<file path="src/rtl/shift_add_mult8.sv">
// Sequential unsigned shift-and-add multiplier driving an external ripple-carry adder.
// One adder pass per clock; the 16-bit product is registered on entry to DONE.
module shift_add_mult8 #(
  parameter int WIDTH = 8,
  parameter int CNT_W = 4
) (
  input  logic               clk,
  input  logic               rst_n,
  input  logic               start,
  input  logic [WIDTH-1:0]   a,
  input  logic [WIDTH-1:0]   b,
  output logic               busy,
  output logic               done,
  output logic [2*WIDTH-1:0] product,
  output logic [WIDTH-1:0]   add_a,
  output logic [WIDTH-1:0]   add_b,
  output logic               add_cin,
  input  logic [WIDTH-1:0]   add_sum,
  input  logic               add_cout
);

  typedef enum logic [1:0] {
    IDLE = 2'd0,
    RUN  = 2'd1,
    DONE = 2'd2
  } state_t;

  localparam logic [CNT_W-1:0] LAST_ITER = CNT_W'(WIDTH - 1);

  state_t             state, state_nxt;
  logic [WIDTH-1:0]   acc, q, m;
  logic [CNT_W-1:0]   cnt;
  logic [2*WIDTH-1:0] iter_val;

  // {cout,sum,q} shifted right by one: carry lands in the accumulator MSB
  assign iter_val = {add_cout, add_sum, q[WIDTH-1:1]};
  assign add_a    = acc;
  assign add_cin  = 1'b0;

  always_comb begin
    state_nxt = state;
    busy      = 1'b0;
    done      = 1'b0;
    add_b     = '0;
    case (state)
      IDLE: begin
        if (start) state_nxt = RUN;
      end
      RUN: begin
        busy  = 1'b1;
        add_b = q[0] ? m : '0;
        if (cnt == LAST_ITER) state_nxt = DONE;
      end
      DONE: begin
        done      = 1'b1;
        state_nxt = IDLE;
      end
      default: state_nxt = IDLE;
    endcase
  end

  always_ff @(posedge clk or negedge rst_n) begin
    if (!rst_n) begin
      state   <= IDLE;
      acc     <= '0;
      q       <= '0;
      m       <= '0;
      cnt     <= '0;
      product <= '0;
    end else begin
      state <= state_nxt;
      case (state)
        IDLE: begin
          if (start) begin
            m   <= a;
            q   <= b;
            acc <= '0;
            cnt <= '0;
          end
        end
        RUN: begin
          {acc, q} <= iter_val;
          cnt      <= cnt + CNT_W'(1);
          if (cnt == LAST_ITER) product <= iter_val;
        end
        default: ;
      endcase
    end
  end

endmodule

</file>
<file path="config.mk">
export PLATFORM = ihp-sg13g2
export DESIGN_NAME = shift_add_mult8
export DESIGN_NICKNAME = d
export VERILOG_FILES = /design/src/rtl/shift_add_mult8.sv
export SDC_FILE = /design/constraint.sdc
export NUM_CORES = 1
export LEC_CHECK = 0
export BUFFER_PORTS_ARGS = -buffer_cell sg13g2_buf_4
export CORE_MARGIN = 22
export CORE_UTILIZATION = 56
export DETAILED_ROUTE_END_ITERATION = 6
export PLACE_DENSITY_LB_ADDON = 0.15
export SLEW_MARGIN = 20
export SYNTH_ARGS = -nofsm -noshare
export SYNTH_HDL_FRONTEND = slang
export SYNTH_SLANG_ARGS = --single-unit
</file>
<file path="constraint.sdc">
create_clock -name clk -period 3.35 [get_ports clk]
set_input_delay 1.005 -clock clk [delete_from_list [all_inputs] [get_ports clk]]
set_output_delay 1.005 -clock clk [all_outputs]
set_load 0.03 [all_outputs]
</file>
<file path="ihp-sg13g2_excerpts/config.mk">
# Excerpt of ihp-sg13g2/config.mk
# A value set with ?= is a default, which the design's own settings replace.
export DONT_USE_CELLS += \
sg13g2_lgcp_1 \
sg13g2_sighold \
sg13g2_slgcp_1 \
sg13g2_dfrbp_2
export CORE_MARGIN ?= 17.5
export PLACE_DENSITY ?= 0.65
export MIN_ROUTING_LAYER    ?= Metal2
export MAX_ROUTING_LAYER    ?= Metal5
</file>
<file path="ihp-sg13g2_excerpts/tech.lef">
# Excerpt of ihp-sg13g2/lef/sg13g2_tech.lef
LAYER Metal1
  TYPE ROUTING ;
  DIRECTION HORIZONTAL ;
  PITCH 0.42 ;
  WIDTH 0.16 ;
END Metal1
LAYER Metal2
  TYPE ROUTING ;
  DIRECTION VERTICAL ;
  PITCH 0.48 ;
  WIDTH 0.20 ;
END Metal2
LAYER Metal3
  TYPE ROUTING ;
  DIRECTION HORIZONTAL ;
  PITCH 0.42 ;
  WIDTH 0.20 ;
END Metal3
LAYER Metal4
  TYPE ROUTING ;
  DIRECTION VERTICAL ;
  PITCH 0.48 ;
  WIDTH 0.20 ;
END Metal4
LAYER Metal5
  TYPE ROUTING ;
  DIRECTION HORIZONTAL ;
  PITCH 0.42 ;
  WIDTH 0.20 ;
END Metal5
# Excerpt of ihp-sg13g2/lef/sg13g2_stdcell.lef
SITE CoreSite
  CLASS CORE ;
  SIZE 0.48 BY 3.78 ;
END CoreSite
</file>
<file path="ihp-sg13g2_excerpts/setRC.tcl">
# Excerpt of ihp-sg13g2/setRC.tcl
# Resistance in kohm and capacitance in pF, per um of wire. Final timing uses extracted values instead.
set_layer_rc -layer Metal2 -resistance 2.53519E-03 -capacitance 1.69121E-04
set_layer_rc -layer Metal3 -resistance 1.54329E-03 -capacitance 1.82832E-04
set_layer_rc -layer Metal4 -resistance 6.31424E-04 -capacitance 1.66454E-04
set_layer_rc -layer Metal5 -resistance 6.84051E-04 -capacitance 8.57431E-05
set_wire_rc -signal -resistance 2.07259E-03 -capacitance 1.73072E-04
set_wire_rc -clock -resistance 2.48603E-03 -capacitance 1.44812E-04
</file>
<file path="ihp-sg13g2_excerpts/cells.lib">
/* Excerpt of the cell library that the flow read, with its values unchanged. It holds, for a
   selection of cell families, the type with the most instances after synthesis of the first run. It
   also covers part of the worst setup path after layout of the first run. Some of that path's arcs
   have their delay table, with only the index points near the path's slews and loads. Everything
   else is left out. */
/* ihp-sg13g2/lib/sg13g2_stdcell_typ_1p20V_25C.lib */
library (sg13g2_stdcell_typ_1p20V_25C) {
  delay_model : table_lookup;
  capacitive_load_unit (1,pf);
  leakage_power_unit : "1pW";
  time_unit : "1ns";
  voltage_unit : "1V";
  input_threshold_pct_fall : 50;
  input_threshold_pct_rise : 50;
  nom_temperature : 25;
  nom_voltage : 1.2;
  output_threshold_pct_fall : 50;
  output_threshold_pct_rise : 50;
  slew_lower_threshold_pct_fall : 20;
  slew_lower_threshold_pct_rise : 20;
  slew_upper_threshold_pct_fall : 80;
  slew_upper_threshold_pct_rise : 80;
  operating_conditions (sg13g2_stdcell_typ_1p20V_25C) {
    process : 1;
    temperature : 25;
    voltage : 1.2;
  }
  lu_table_template (TIMING_DELAY_7x7ds1) {
    variable_1 : input_net_transition;
    variable_2 : total_output_net_capacitance;
  }
  cell (sg13g2_a21o_1) {
    area : 12.7008;
    cell_leakage_power : 158.296;
    pin (X) {
      direction : "output";
      function : "((A1*A2)+B1)";
      max_capacitance : 0.3;
    }
    pin (A1) {
      direction : "input";
      capacitance : 0.00271758;
      rise_capacitance : 0.00270998;
      fall_capacitance : 0.00272519;
    }
    pin (A2) {
      direction : "input";
      capacitance : 0.00280734;
      rise_capacitance : 0.00285139;
      fall_capacitance : 0.00276328;
    }
    pin (B1) {
      direction : "input";
      capacitance : 0.00263163;
      rise_capacitance : 0.00269596;
      fall_capacitance : 0.00256731;
    }
  }
  cell (sg13g2_and2_1) {
    area : 9.072;
    cell_leakage_power : 137.61;
    pin (X) {
      direction : "output";
      function : "(A*B)";
      max_capacitance : 0.3;
      timing () {
        related_pin : "B";
        timing_sense : positive_unate;
        timing_type : combinational;
        cell_rise (TIMING_DELAY_7x7ds1) {
          index_1 ("0.0186, 0.0966, 0.174");
          index_2 ("0.001, 0.0234, 0.039, 0.0648");
          values ( \
            "0.0708644, 0.139707, 0.183297, 0.254913", \
            "0.101782, 0.171414, 0.21506, 0.286705", \
            "0.12286, 0.19369, 0.237393, 0.309169" \
          );
        }
      }
    }
    pin (A) {
      direction : "input";
      capacitance : 0.00254256;
      rise_capacitance : 0.00254437;
      fall_capacitance : 0.00254074;
    }
    pin (B) {
      direction : "input";
      capacitance : 0.00253612;
      rise_capacitance : 0.0025895;
      fall_capacitance : 0.00248274;
    }
  }
  cell (sg13g2_buf_4) {
    area : 14.5152;
    pin (X) {
      direction : "output";
      function : "A";
      max_capacitance : 1.2;
      timing () {
        related_pin : "A";
        timing_sense : positive_unate;
        timing_type : combinational;
        cell_rise (TIMING_DELAY_7x7ds1) {
          index_1 ("0.0186, 0.0966");
          index_2 ("0.001, 0.0936, 0.156");
          values ( \
            "0.0708627, 0.146472, 0.190494", \
            "0.112562, 0.189354, 0.233147" \
          );
        }
      }
    }
    pin (A) {
      direction : "input";
      capacitance : 0.00370215;
      rise_capacitance : 0.0038592;
      fall_capacitance : 0.00354511;
    }
  }
  cell (sg13g2_dfrbpq_1) {
    area : 48.9888;
    cell_leakage_power : 510.516;
    pin (Q) {
      direction : "output";
      function : "IQ";
      max_capacitance : 0.3;
      timing () {
        related_pin : "CLK";
        timing_sense : non_unate;
        timing_type : rising_edge;
        cell_rise (TIMING_DELAY_7x7ds1) {
          index_1 ("0.0186, 0.0966");
          index_2 ("0.001, 0.0234, 0.039");
          values ( \
            "0.156312, 0.221556, 0.264872", \
            "0.193883, 0.259702, 0.303134" \
          );
        }
      }
    }
    pin (CLK) {
      direction : "input";
      capacitance : 0.00276968;
      rise_capacitance : 0.00296935;
      fall_capacitance : 0.00253673;
    }
    pin (D) {
      direction : "input";
      capacitance : 0.00141962;
      rise_capacitance : 0.00140953;
      fall_capacitance : 0.00142972;
    }
    pin (RESET_B) {
      direction : "input";
      capacitance : 0.00508666;
      rise_capacitance : 0.00509659;
      fall_capacitance : 0.00507838;
    }
    ff (IQ,IQN) {
      clear : "RESET_B'";
      clocked_on : "CLK";
      next_state : "D";
    }
  }
  cell (sg13g2_inv_2) {
    area : 7.2576;
    pin (Y) {
      direction : "output";
      function : "!(A)";
      max_capacitance : 0.6;
      timing () {
        related_pin : "A";
        timing_sense : negative_unate;
        timing_type : combinational;
        cell_rise (TIMING_DELAY_7x7ds1) {
          index_1 ("0.0186, 0.0966");
          index_2 ("0.001, 0.0468");
          values ( \
            "0.0178818, 0.0843021", \
            "0.0336635, 0.126716" \
          );
        }
      }
    }
    pin (A) {
      direction : "input";
      capacitance : 0.00567488;
      rise_capacitance : 0.0057764;
      fall_capacitance : 0.00557335;
    }
  }
  cell (sg13g2_mux2_1) {
    area : 18.144;
    cell_leakage_power : 246.339;
    pin (X) {
      direction : "output";
      function : "(!S*A0)+(S*A1)";
      max_capacitance : 0.3;
    }
    pin (A0) {
      direction : "input";
      capacitance : 0.00278055;
      rise_capacitance : 0.00282301;
      fall_capacitance : 0.00273808;
    }
    pin (A1) {
      direction : "input";
      capacitance : 0.00288461;
      rise_capacitance : 0.0029269;
      fall_capacitance : 0.00284232;
    }
    pin (S) {
      direction : "input";
      capacitance : 0.00505031;
      rise_capacitance : 0.00509659;
      fall_capacitance : 0.00500403;
    }
  }
  cell (sg13g2_nand2b_2) {
    area : 14.5152;
    pin (Y) {
      direction : "output";
      function : "!(!A_N*B)";
      max_capacitance : 0.6;
      timing () {
        related_pin : "B";
        timing_sense : negative_unate;
        timing_type : combinational;
        cell_fall (TIMING_DELAY_7x7ds1) {
          index_1 ("0.0966, 0.174");
          index_2 ("0.001, 0.0468");
          values ( \
            "0.0485484, 0.170376", \
            "0.0602434, 0.206255" \
          );
        }
      }
    }
    pin (A_N) {
      direction : "input";
      capacitance : 0.00219968;
      rise_capacitance : 0.00223209;
      fall_capacitance : 0.00216728;
    }
    pin (B) {
      direction : "input";
      capacitance : 0.00561566;
      rise_capacitance : 0.00570838;
      fall_capacitance : 0.00552294;
    }
  }
  cell (sg13g2_o21ai_1) {
    area : 9.072;
    cell_leakage_power : 126.64;
    pin (Y) {
      direction : "output";
      function : "!((A1+A2)*B1)";
      max_capacitance : 0.3;
    }
    pin (A1) {
      direction : "input";
      capacitance : 0.00337155;
      rise_capacitance : 0.00346418;
      fall_capacitance : 0.00327892;
    }
    pin (A2) {
      direction : "input";
      capacitance : 0.0033406;
      rise_capacitance : 0.00352754;
      fall_capacitance : 0.00315366;
    }
    pin (B1) {
      direction : "input";
      capacitance : 0.00320963;
      rise_capacitance : 0.00329962;
      fall_capacitance : 0.00311964;
    }
  }
}
</file>
; ---- Use of the excerpt's cells after synthesis of the first run
[synth_cells_by_type]
columns = cell_type, n, total_area_um2
row1 = dfrbpq_1, 46, 2253.5
row2 = mux2_1, 38, 689.5
row3 = and2_1, 18, 163.3
row4 = a21o_1, 8, 101.6
row5 = o21ai_1, 5, 45.4
row6 = buf_4, 1, 14.5
row7 = nand2b_2, 1, 14.5
row8 = inv_2, 1, 7.3
row9 = types not in the excerpt (16), 34, 379.1
row10 = all cells, 152, 3668.6

; ---- Worst setup path after layout of the first run, arc by arc
; Loads are pin plus wire capacitance. Wire resistance can move a delay away from a plain table lookup.
[layout_path_start]
path_kind = register -> output
launch_clock_arrival_ns = 0.2278
[layout_path_arcs]
columns = cell_type, arc, edge_in_out, wire_delay_in_ns, input_transition_ns, load_pF, cell_delay_ns
row1 = dfrbpq_1, CLK to Q, rise to rise, 0.0000, 0.0444, 0.0344, 0.2644
row2 = nand2b_2, B to Y, rise to fall, 0.0005, 0.1448, 0.0197, 0.1117
row3 = inv_2, A to Y, fall to rise, 0.0002, 0.0881, 0.0282, 0.0853
row4 = and2_1, B to X, rise to rise, 0.0002, 0.0751, 0.0331, 0.1895
row5 = and2_1, B to X, rise to rise, 0.0007, 0.1416, 0.0093, 0.1401
row6 = buf_4, A to X, rise to rise, 0.0002, 0.0514, 0.0387, 0.1188
[layout_path_end]
arrival_ns = 1.1404
required_ns = 2.3450
slack_ns = 1.2046

==> results.toml, run 1 <==
[outcome]
outcome = "completed"

[pwr]
p_per_area_nw_per_um2 = 474
max-vdd-ir-drop_mv = 2.42
leakage_uw = 0.151

[clock_tree]
hold_buffers = 0
cts_resized = 0
cts_setup_buffers = 0
numClockSinks = 46
cts_buffers = 9
cts_tree = "done"
cts.clk_slew.worst_paths_ns = 0.04
clk_latency_ns = 0.23
htree_levels = 3
clockBufferDepth = 2
clockRootBuffer = "buf_4"

[timing]
fin_skew_ns = 0.00158
fmax_mhz = 466
worst_pin_slew_ns = 0.302
slew_headroom = 0.880
hold_viol_final = 0
rsz0062_at_grt = "false"
period_needed_ns = 2.15
drv_fanout = 0
period_share = 0.640
setup_violations = 0
setup_tns_ns = 0
maxSlewViolCount = 0

[critical_path]
critPathCaptureType = "output pin"
cp.arrival_ns = 1.14
cp-start-kind = "flip-flop"
cp_max_fo = 8
required_ns = 2.34
critPathKind = "reg2out"

[cells_and_area]
nFillCells = 275
fin_cells = 227
nets = 255
drive_above_1_share = 0.322
area_growth_pct = 25.9
antennaDiodeCount = 0

[logic_synthesis]
synth.mux.area_fraction = 0.188
synth_area_per_cell_um2 = 24.1
syn-cell-area_um2 = 3670
synth_simple_gate_area_frac = 0.0821
synth-compound-area-share = 0.0593
synth_comb_area_leader = "multiplexers"
synth-xor-area-share = 0
yosysWarnings = 1
synth_fp_nets = 180
ys_types = 24
synth-seq-cells = 46
seq_area_frac_synth = 0.614
synth_cells = 152

[grt]
antenna_found_initial = 0
gr-total-overflow = 0
grt_pass1_vias = 1509
grt_max_degree = 9
grt_pass1_wl_mm = 10.5
grt_use_total = 0.0627

[placed_design]
place_congestion = 0.537
port_buffers = 61
dpl.hpwl_mm = 5.45
dpl.cell_count = 216

[detailed_routing]
drt-initial-drc-count = 75
vias = 1329
routed_wl_mm = 6.65
drt_first_pass_iters = 3
routedWlPerCell_um = 29.3
drc = 0
ant_nets = 0
routed_via_density = 5.85

[floorplan]
start_util = 0.573
nWellTaps = 0
core_um2 = 6400
die_y_um = 125
rows = 21
die_x_um = 125
dieArea_um2 = 15600
ios = 63

[hold_path]
hold_path.class = "reg2reg"

[job]
drv_cap = 0
-- cells in the mapped netlist (all sizes together) --
cell type,count,area share
nand2,1,0.0020
nand3,2,0.0049
nor2b,2,0.0049
tielo,1,0.0020
nor3,3,0.0094
dfrbpq,46,0.61
o21ai,5,0.012
or2,2,0.0049
inv,6,0.0094
and2,18,0.045
a21oi,3,0.0074
nand3b,1,0.0035
a21o,8,0.028
a22oi,4,0.012
nor2,2,0.0040
mux2,38,0.19
buf,9,0.045
nand2b,1,0.0040
-- cell usage in the layout (no fill, tap or decap) --
master and count:
buf_1 12, o21ai_1 5, nand3_1 2, inv_2 1, dfrbpq_1 46, or2_1 2
buf_4 70, and2_1 18, nand2_1 1, mux2_1 38, a21oi_1 3, nor3_1 2
nand3b_1 1, tielo 1, nor2b_1 2, nand2b_2 1, a22oi_1 4, a21o_1 8
nor3_2 1, nor2_1 2, inv_1 7
-- routing by layer --
layer	share of wire	vias up	wire length [um]	global-route usage
Metal3	0.45	8	3010	0.0975
Metal5	0	-	0	0
Metal4	0.0041	0	27	0
Metal1	-	705	-	-
Metal2	0.54	616	3610	0.161
-- kinds of logic after synthesis --
group	after synthesis
AO/OA/AOI/OAI	20
other	1
buffers and inverters	15
flip-flops	46
AND/OR/NAND/NOR	32
multiplexers	38
-- area by class of cell --
| type | instances | area, um^2 | area share |
|---|---|---|---|
| Sequential cell | 46 | 2250 | 0.488 |
| Tie cell | 1 | 7.26 | 0.00157 |
| Clock inverter | 2 | 10.9 | 0.00236 |
| Timing Repair Buffer | 73 | 973 | 0.211 |
| Inverter | 6 | 34.5 | 0.00747 |
| Multi-Input combinational cell | 90 | 1210 | 0.262 |
| Clock buffer | 9 | 131 | 0.0283 |
-- final timing paths --
| kind | start | to | slack, ns | cells after the start |
|---|---|---|---|---|
| max | state[0] | add_b[0] | 1.20 | 5 |
| min | m[7] | m[7] | 0.32 | 1 |
| max reg2reg | cnt[2] | product[6] | 2.07 | 4 |
| min reg2reg | m[7] | m[7] | 0.32 | 1 |
| max in group asynchronous | rst_n | m[1] | 1.83 | 3 |
| min in group asynchronous | rst_n | product[9] | 0.98 | 1 |
-- critical path, cell delays in order, from the launching register on --
cell and delay (ns):
dfrbpq_1 0.26, nand2b_2 0.11, inv_2 0.09, and2_1 0.19, and2_1 0.14, buf_4 0.12
-- power breakdown --
group	switching [uW]	internal [uW]
registers	103	1100
logic	365	410
clock network	114	100
total	583	1610
-- through the flow --
step | setup WS [ns] | total power [uW] | utilization | hold slack [ns] | cell area [um^2]
floorplan | 1.52 | 1700 | - | 0.288 | 3670
global placement | 1.42 | 1980 | 0.699 | 0.304 | 4480
detailed placement | 1.37 | 2000 | 0.699 | 0.306 | 4480
CTS | 1.18 | 2220 | 0.721 | 0.320 | 4620
global route | 1.10 | 2300 | 0.721 | 0.324 | 4620
finish | 1.20 | 2190 | 0.721 | 0.318 | 4620
-- registers in the layout, indices dropped and copies added (netlist names) --
name	flops
m	8
state	2
q	8
product	16
add_a	8
cnt	4
(Power assumes the default switching activity.)
==> inputs of run 2 (changes only) <==
CORE_UTILIZATION = 52   (was 56)
clock period = 2.2 ns   (was 3.35 ns; I/O delays follow)
==> run 2 against run 1 <==
  * Cell count up 1.3%
  * Clock power up 54%
  * Largest power group unchanged
  * Via count grew 2.7%
  * Highest routed layer unchanged
  * Non-clock buffer count increased by 3
==> results.toml, run 2 (synthesis results as in run 1) <==
[outcome]
outcome = "completed"

[critical_path]
timing.rr.end = "product[10]"
cp_slowest_stage_delay_ns = 0.25
crit_top_cell = "and2_1"
cp_max_fo = 8
cp_slowest_cell = "dfrbpq_1"
r2r_setup_slack_ns = 1.02
path_cells = "nand2b_2, inv_2, and2_1, and2_1, buf_4"
required_ns = 1.54
cp-start-kind = "flip-flop"
critPathKind = "reg2out"
cp.arrival_ns = 1.05
r2r_cells = 4
r2r-start = "cnt[2]"
critPathCaptureType = "output pin"

[cells_and_area]
layout_common_cells = "buf_4 (70), dfrbpq_1 (46), mux2_1 (38)"
largest_reg_flops = 16
layout_commonest_cell = "buf_4"
multiInputGateArea_um2 = 1210
nets = 258
nFillCells = 317
seq_area_um2 = 2250
area_growth_pct = 26.5
final_core_util = 0.668
antennaDiodeCount = 0
drive_above_1_share = 0.317
top_register = "product"

[clock_tree]
cts_setup_buffers = 0
hold_buffers = 0
cts_tree = "done"
cts.clk_slew.worst_paths_ns = 0.05
cts_resized = 0
clk_latency_ns = 0.23
numClockSinks = 46
htree_levels = 3
clockBufferDepth = 2
cts_buffers = 9
clockRootBuffer = "buf_4"

[pwr]
p_per_area_nw_per_um2 = 721
p_comb_frac = 0.355
intPower_uw = 2450
leakage_uw = 0.183
seq_power_share = 0.546
power.share.clock = 0.099
max-vdd-ir-drop_mv = 3.32
p_switching_uw = 893
power.share.switching = 0.267

[detailed_routing]
dr_wl_metal3_mm = 3.08
drc = 0
drt_first_pass_iters = 4
ant_nets = 0
routed_via_density = 5.93
vias = 1365
drt-initial-drc-count = 84
routed_wl_mm = 6.69
wl_metal2_mm = 3.50
routedWlPerCell_um = 29.1
top_layer = "Metal4"
wl_metal4_um = 101

[timing]
fmax_mhz = 586
rsz0062_at_grt = "false"
whs_ns = 0.318
maxSlewViolCount = 0
drv_fanout = 0
setup_tns_ns = 0
fin_skew_ns = 0.00550
period_share = 0.775
hold_viol_final = 0
slew_headroom = 0.909
worst_pin_slew_ns = 0.228
setup_violations = 0
period_needed_ns = 1.71

[placed_design]
dpl.hpwl_mm = 5.48
port_buffers = 61
place_congestion = 0.536

[grt]
grt_pass1_wl_mm = 10.4
grt_use_total = 0.0600
grt_max_degree = 9
gr-total-overflow = 0
antenna_found_initial = 0
grt_pass1_vias = 1498

[floorplan]
start_util = 0.528
die_x_um = 128
rows = 22
core_um2 = 6950
nWellTaps = 0
dieArea_um2 = 16400
ios = 63
die_y_um = 128

[job]
drv_cap = 0

[hold_path]
worstHoldStart = "add_a[4]"
min_to = "add_a[4]"
min_path_cells = 1
hold_path.class = "reg2reg"
run 2: worst max-delay path by stage:
stage                   from       end  slack [ns]  cells past startpoint
finish              state[0]  add_b[4]        0.49                      5
global route        state[0]  add_b[4]        0.40                      5
CTS                 state[0]  add_b[4]        0.47                      5
detailed placement     start  add_a[3]        0.57                      6
global placement       start  add_a[4]        0.61                      6
floorplan           state[1]  add_b[0]        0.71                      6
run 2: per-stage QoR:
stage	total power, uW	std cells	cell area, um^2	worst slack (ns)
2_1_floorplan	2590	152	3670	0.714
3_3_place_gp	3010	219	4500	0.615
5_1_grt	3500	230	4640	0.397
3_5_place_dp	3050	219	4500	0.566
4_1_cts	3380	230	4640	0.471
6_report	3350	230	4640	0.494
run 2: routing by layer:
metal   global-route usage  vias to the layer above
Metal2               0.153                      626
Metal1                   -                      715
Metal4                   0                        0
Metal5                   0                        -
Metal3              0.0941                       24
run 2: power by group through the flow:
stage	logic (uW)	registers, uW	clock network (uW)
6_report	1190	1830	331
5_1_grt	1270	1860	370
4_1_cts	1210	1830	341
3_5_place_dp	1210	1840	0
3_3_place_gp	1180	1830	0
2_1_floorplan	616	1980	0
run 2: area by class of cell:
cell class | count | share of cell area
tie | 1 | 0.00156
inverter | 6 | 0.00743
timing repair buffer | 76 | 0.214
sequential | 46 | 0.486
clock buffer | 9 | 0.0282
clock inverter | 2 | 0.00235
multi-input combinational | 90 | 0.260
run 2: worst max-delay path: cells and delay by family (launching register included):
family / cells / cell delay [ns]
buffers and inverters: 2 / 0.16
DFF: 1 / 0.25
and+or+nand+nor: 3 / 0.41
==> inputs of run 3 (changes only) <==
clock period = 1.6 ns   (was 2.2 ns; I/O delays follow)
==> run 3 against run 2 <==
  * Cell area about the same
  * Die area did not move
  * Critical path type unchanged
  * Global-route usage about the same
  * Hold slack hardly changed
  * Routed wire length grew 1.0%
  * Sequential share of layout area is essentially flat
  * Clock skew decreased by 0.0041 ns
  * Register-to-register slack got worse by 0.65 ns
==> results.toml, run 3 (synthesis results as in run 1) <==
[outcome]
outcome = "completed"

[floorplan]
start_util = 0.528
ios = 63
rows = 22
dieArea_um2 = 16400
die_x_um = 128
nWellTaps = 0
core_um2 = 6950
die_y_um = 128

[timing]
fmax_mhz = 669
slew_headroom = 0.876
hold_viol_final = 0
rsz0062_at_grt = "false"
period_share = 0.935
worst_pin_slew_ns = 0.311
whs_ns = 0.317
setup_violations = 0
setup_tns_ns = 0
drv_fanout = 0
period_needed_ns = 1.50
maxSlewViolCount = 0
fin_skew_ns = 0.00137
setup_ws_ns = 0.104

[detailed_routing]
routedWlPerCell_um = 29.5
routed_wl_mm = 6.75
drc = 0
drt_first_pass_iters = 4
drt-initial-drc-count = 77
ant_nets = 0
vias = 1319
routed_via_density = 5.76

[clock_tree]
numClockSinks = 46
cts_resized = 0
hold_buffers = 0
clockBufferDepth = 2
cts_buffers = 9
cts_tree = "done"
clk_latency_ns = 0.22
cts.clk_slew.worst_paths_ns = 0.04
clockRootBuffer = "buf_4"
cts_setup_buffers = 0
htree_levels = 3

[pwr]
leakage_uw = 0.185
p_per_area_nw_per_um2 = 990
max-vdd-ir-drop_mv = 7.57

[job]
drv_cap = 0

[grt]
antenna_found_initial = 0
gr-total-overflow = 0
grt_max_degree = 9
grt_pass1_vias = 1507
grt_pass1_wl_mm = 10.4
grt_use_total = 0.0597

[critical_path]
r2r_cells = 6
cp-start-kind = "flip-flop"
cp.arrival_ns = 1.02
cp_slowest_cell = "dfrbpq_2"
cp_slowest_stage_delay_ns = 0.22
path_cells = "nand2b_2, inv_2, and2_2, and2_1, buf_4"
critPathCaptureType = "output pin"
cp_max_fo = 8
critPathKind = "reg2out"
required_ns = 1.12

[hold_path]
hold_path.class = "reg2reg"
min_path_cells = 1

[cells_and_area]
nets = 257
largest_reg_flops = 16
area_growth_pct = 26.6
layout_common_cells = "buf_4 (70), dfrbpq_1 (44), mux2_1 (38)"
antennaDiodeCount = 0
fin_cells = 229
layout_commonest_cell = "buf_4"
drive_above_1_share = 0.345
top_register = "product"

[placed_design]
dp_worst_setup_slack_ns = 0.190
dpl.hpwl_mm = 5.52
dpl.cell_count = 218
place_congestion = 0.535
port_buffers = 61
[run 3: layout make-up]
class	instances	area [um^2]
repair buffers	75	992
flip-flops and latches	46	2260
tie cells	1	7.26
fillers	310	2300
inverters	6	34.5
multi-input cells	90	1210
clock buffers	9	131
clock inverters	2	10.9
[run 3: final timing paths]
kind | startpoint | endpoint | slack, ns
max reg2reg | state[1] | q[3] | 0.37
max in group asynchronous | rst_n | add_a[7] | 0.70
min in group asynchronous | rst_n | product[8] | 0.47
min | m[5] | m[5] | 0.32
max | state[1] | add_b[6] | 0.10
min reg2reg | m[5] | m[5] | 0.32
[run 3: where the power goes]
part           switching (uW)  internal (uW)
Clock                     232            210
Sequential                224           2300
Combinational             761            868
Total                    1220           3380
[run 3: per-stage QoR]
stage	area, um^2	utilization	total power [uW]
floorplan	3670	-	3570
global placement	4500	0.647	4150
detailed placement	4500	0.647	4200
CTS	4640	0.668	4640
global route	4640	0.668	4820
finish	4640	0.668	4590
[run 3: critical path, delay by kind of cell (launching register included)]
| kind | cells | cell delay [ns] |
|---|---|---|
| buffers and inverters | 2 | 0.17 |
| DFF | 1 | 0.22 |
| and+or+nand+nor | 3 | 0.41 |
[run 3: layer usage]
layer   vias up  wire (um)  global-route usage
Metal1      712          -                   -
Metal3        8       3090              0.0921
Metal4        0         50                   0
Metal2      599       3620               0.155
Metal5        -          0                   0
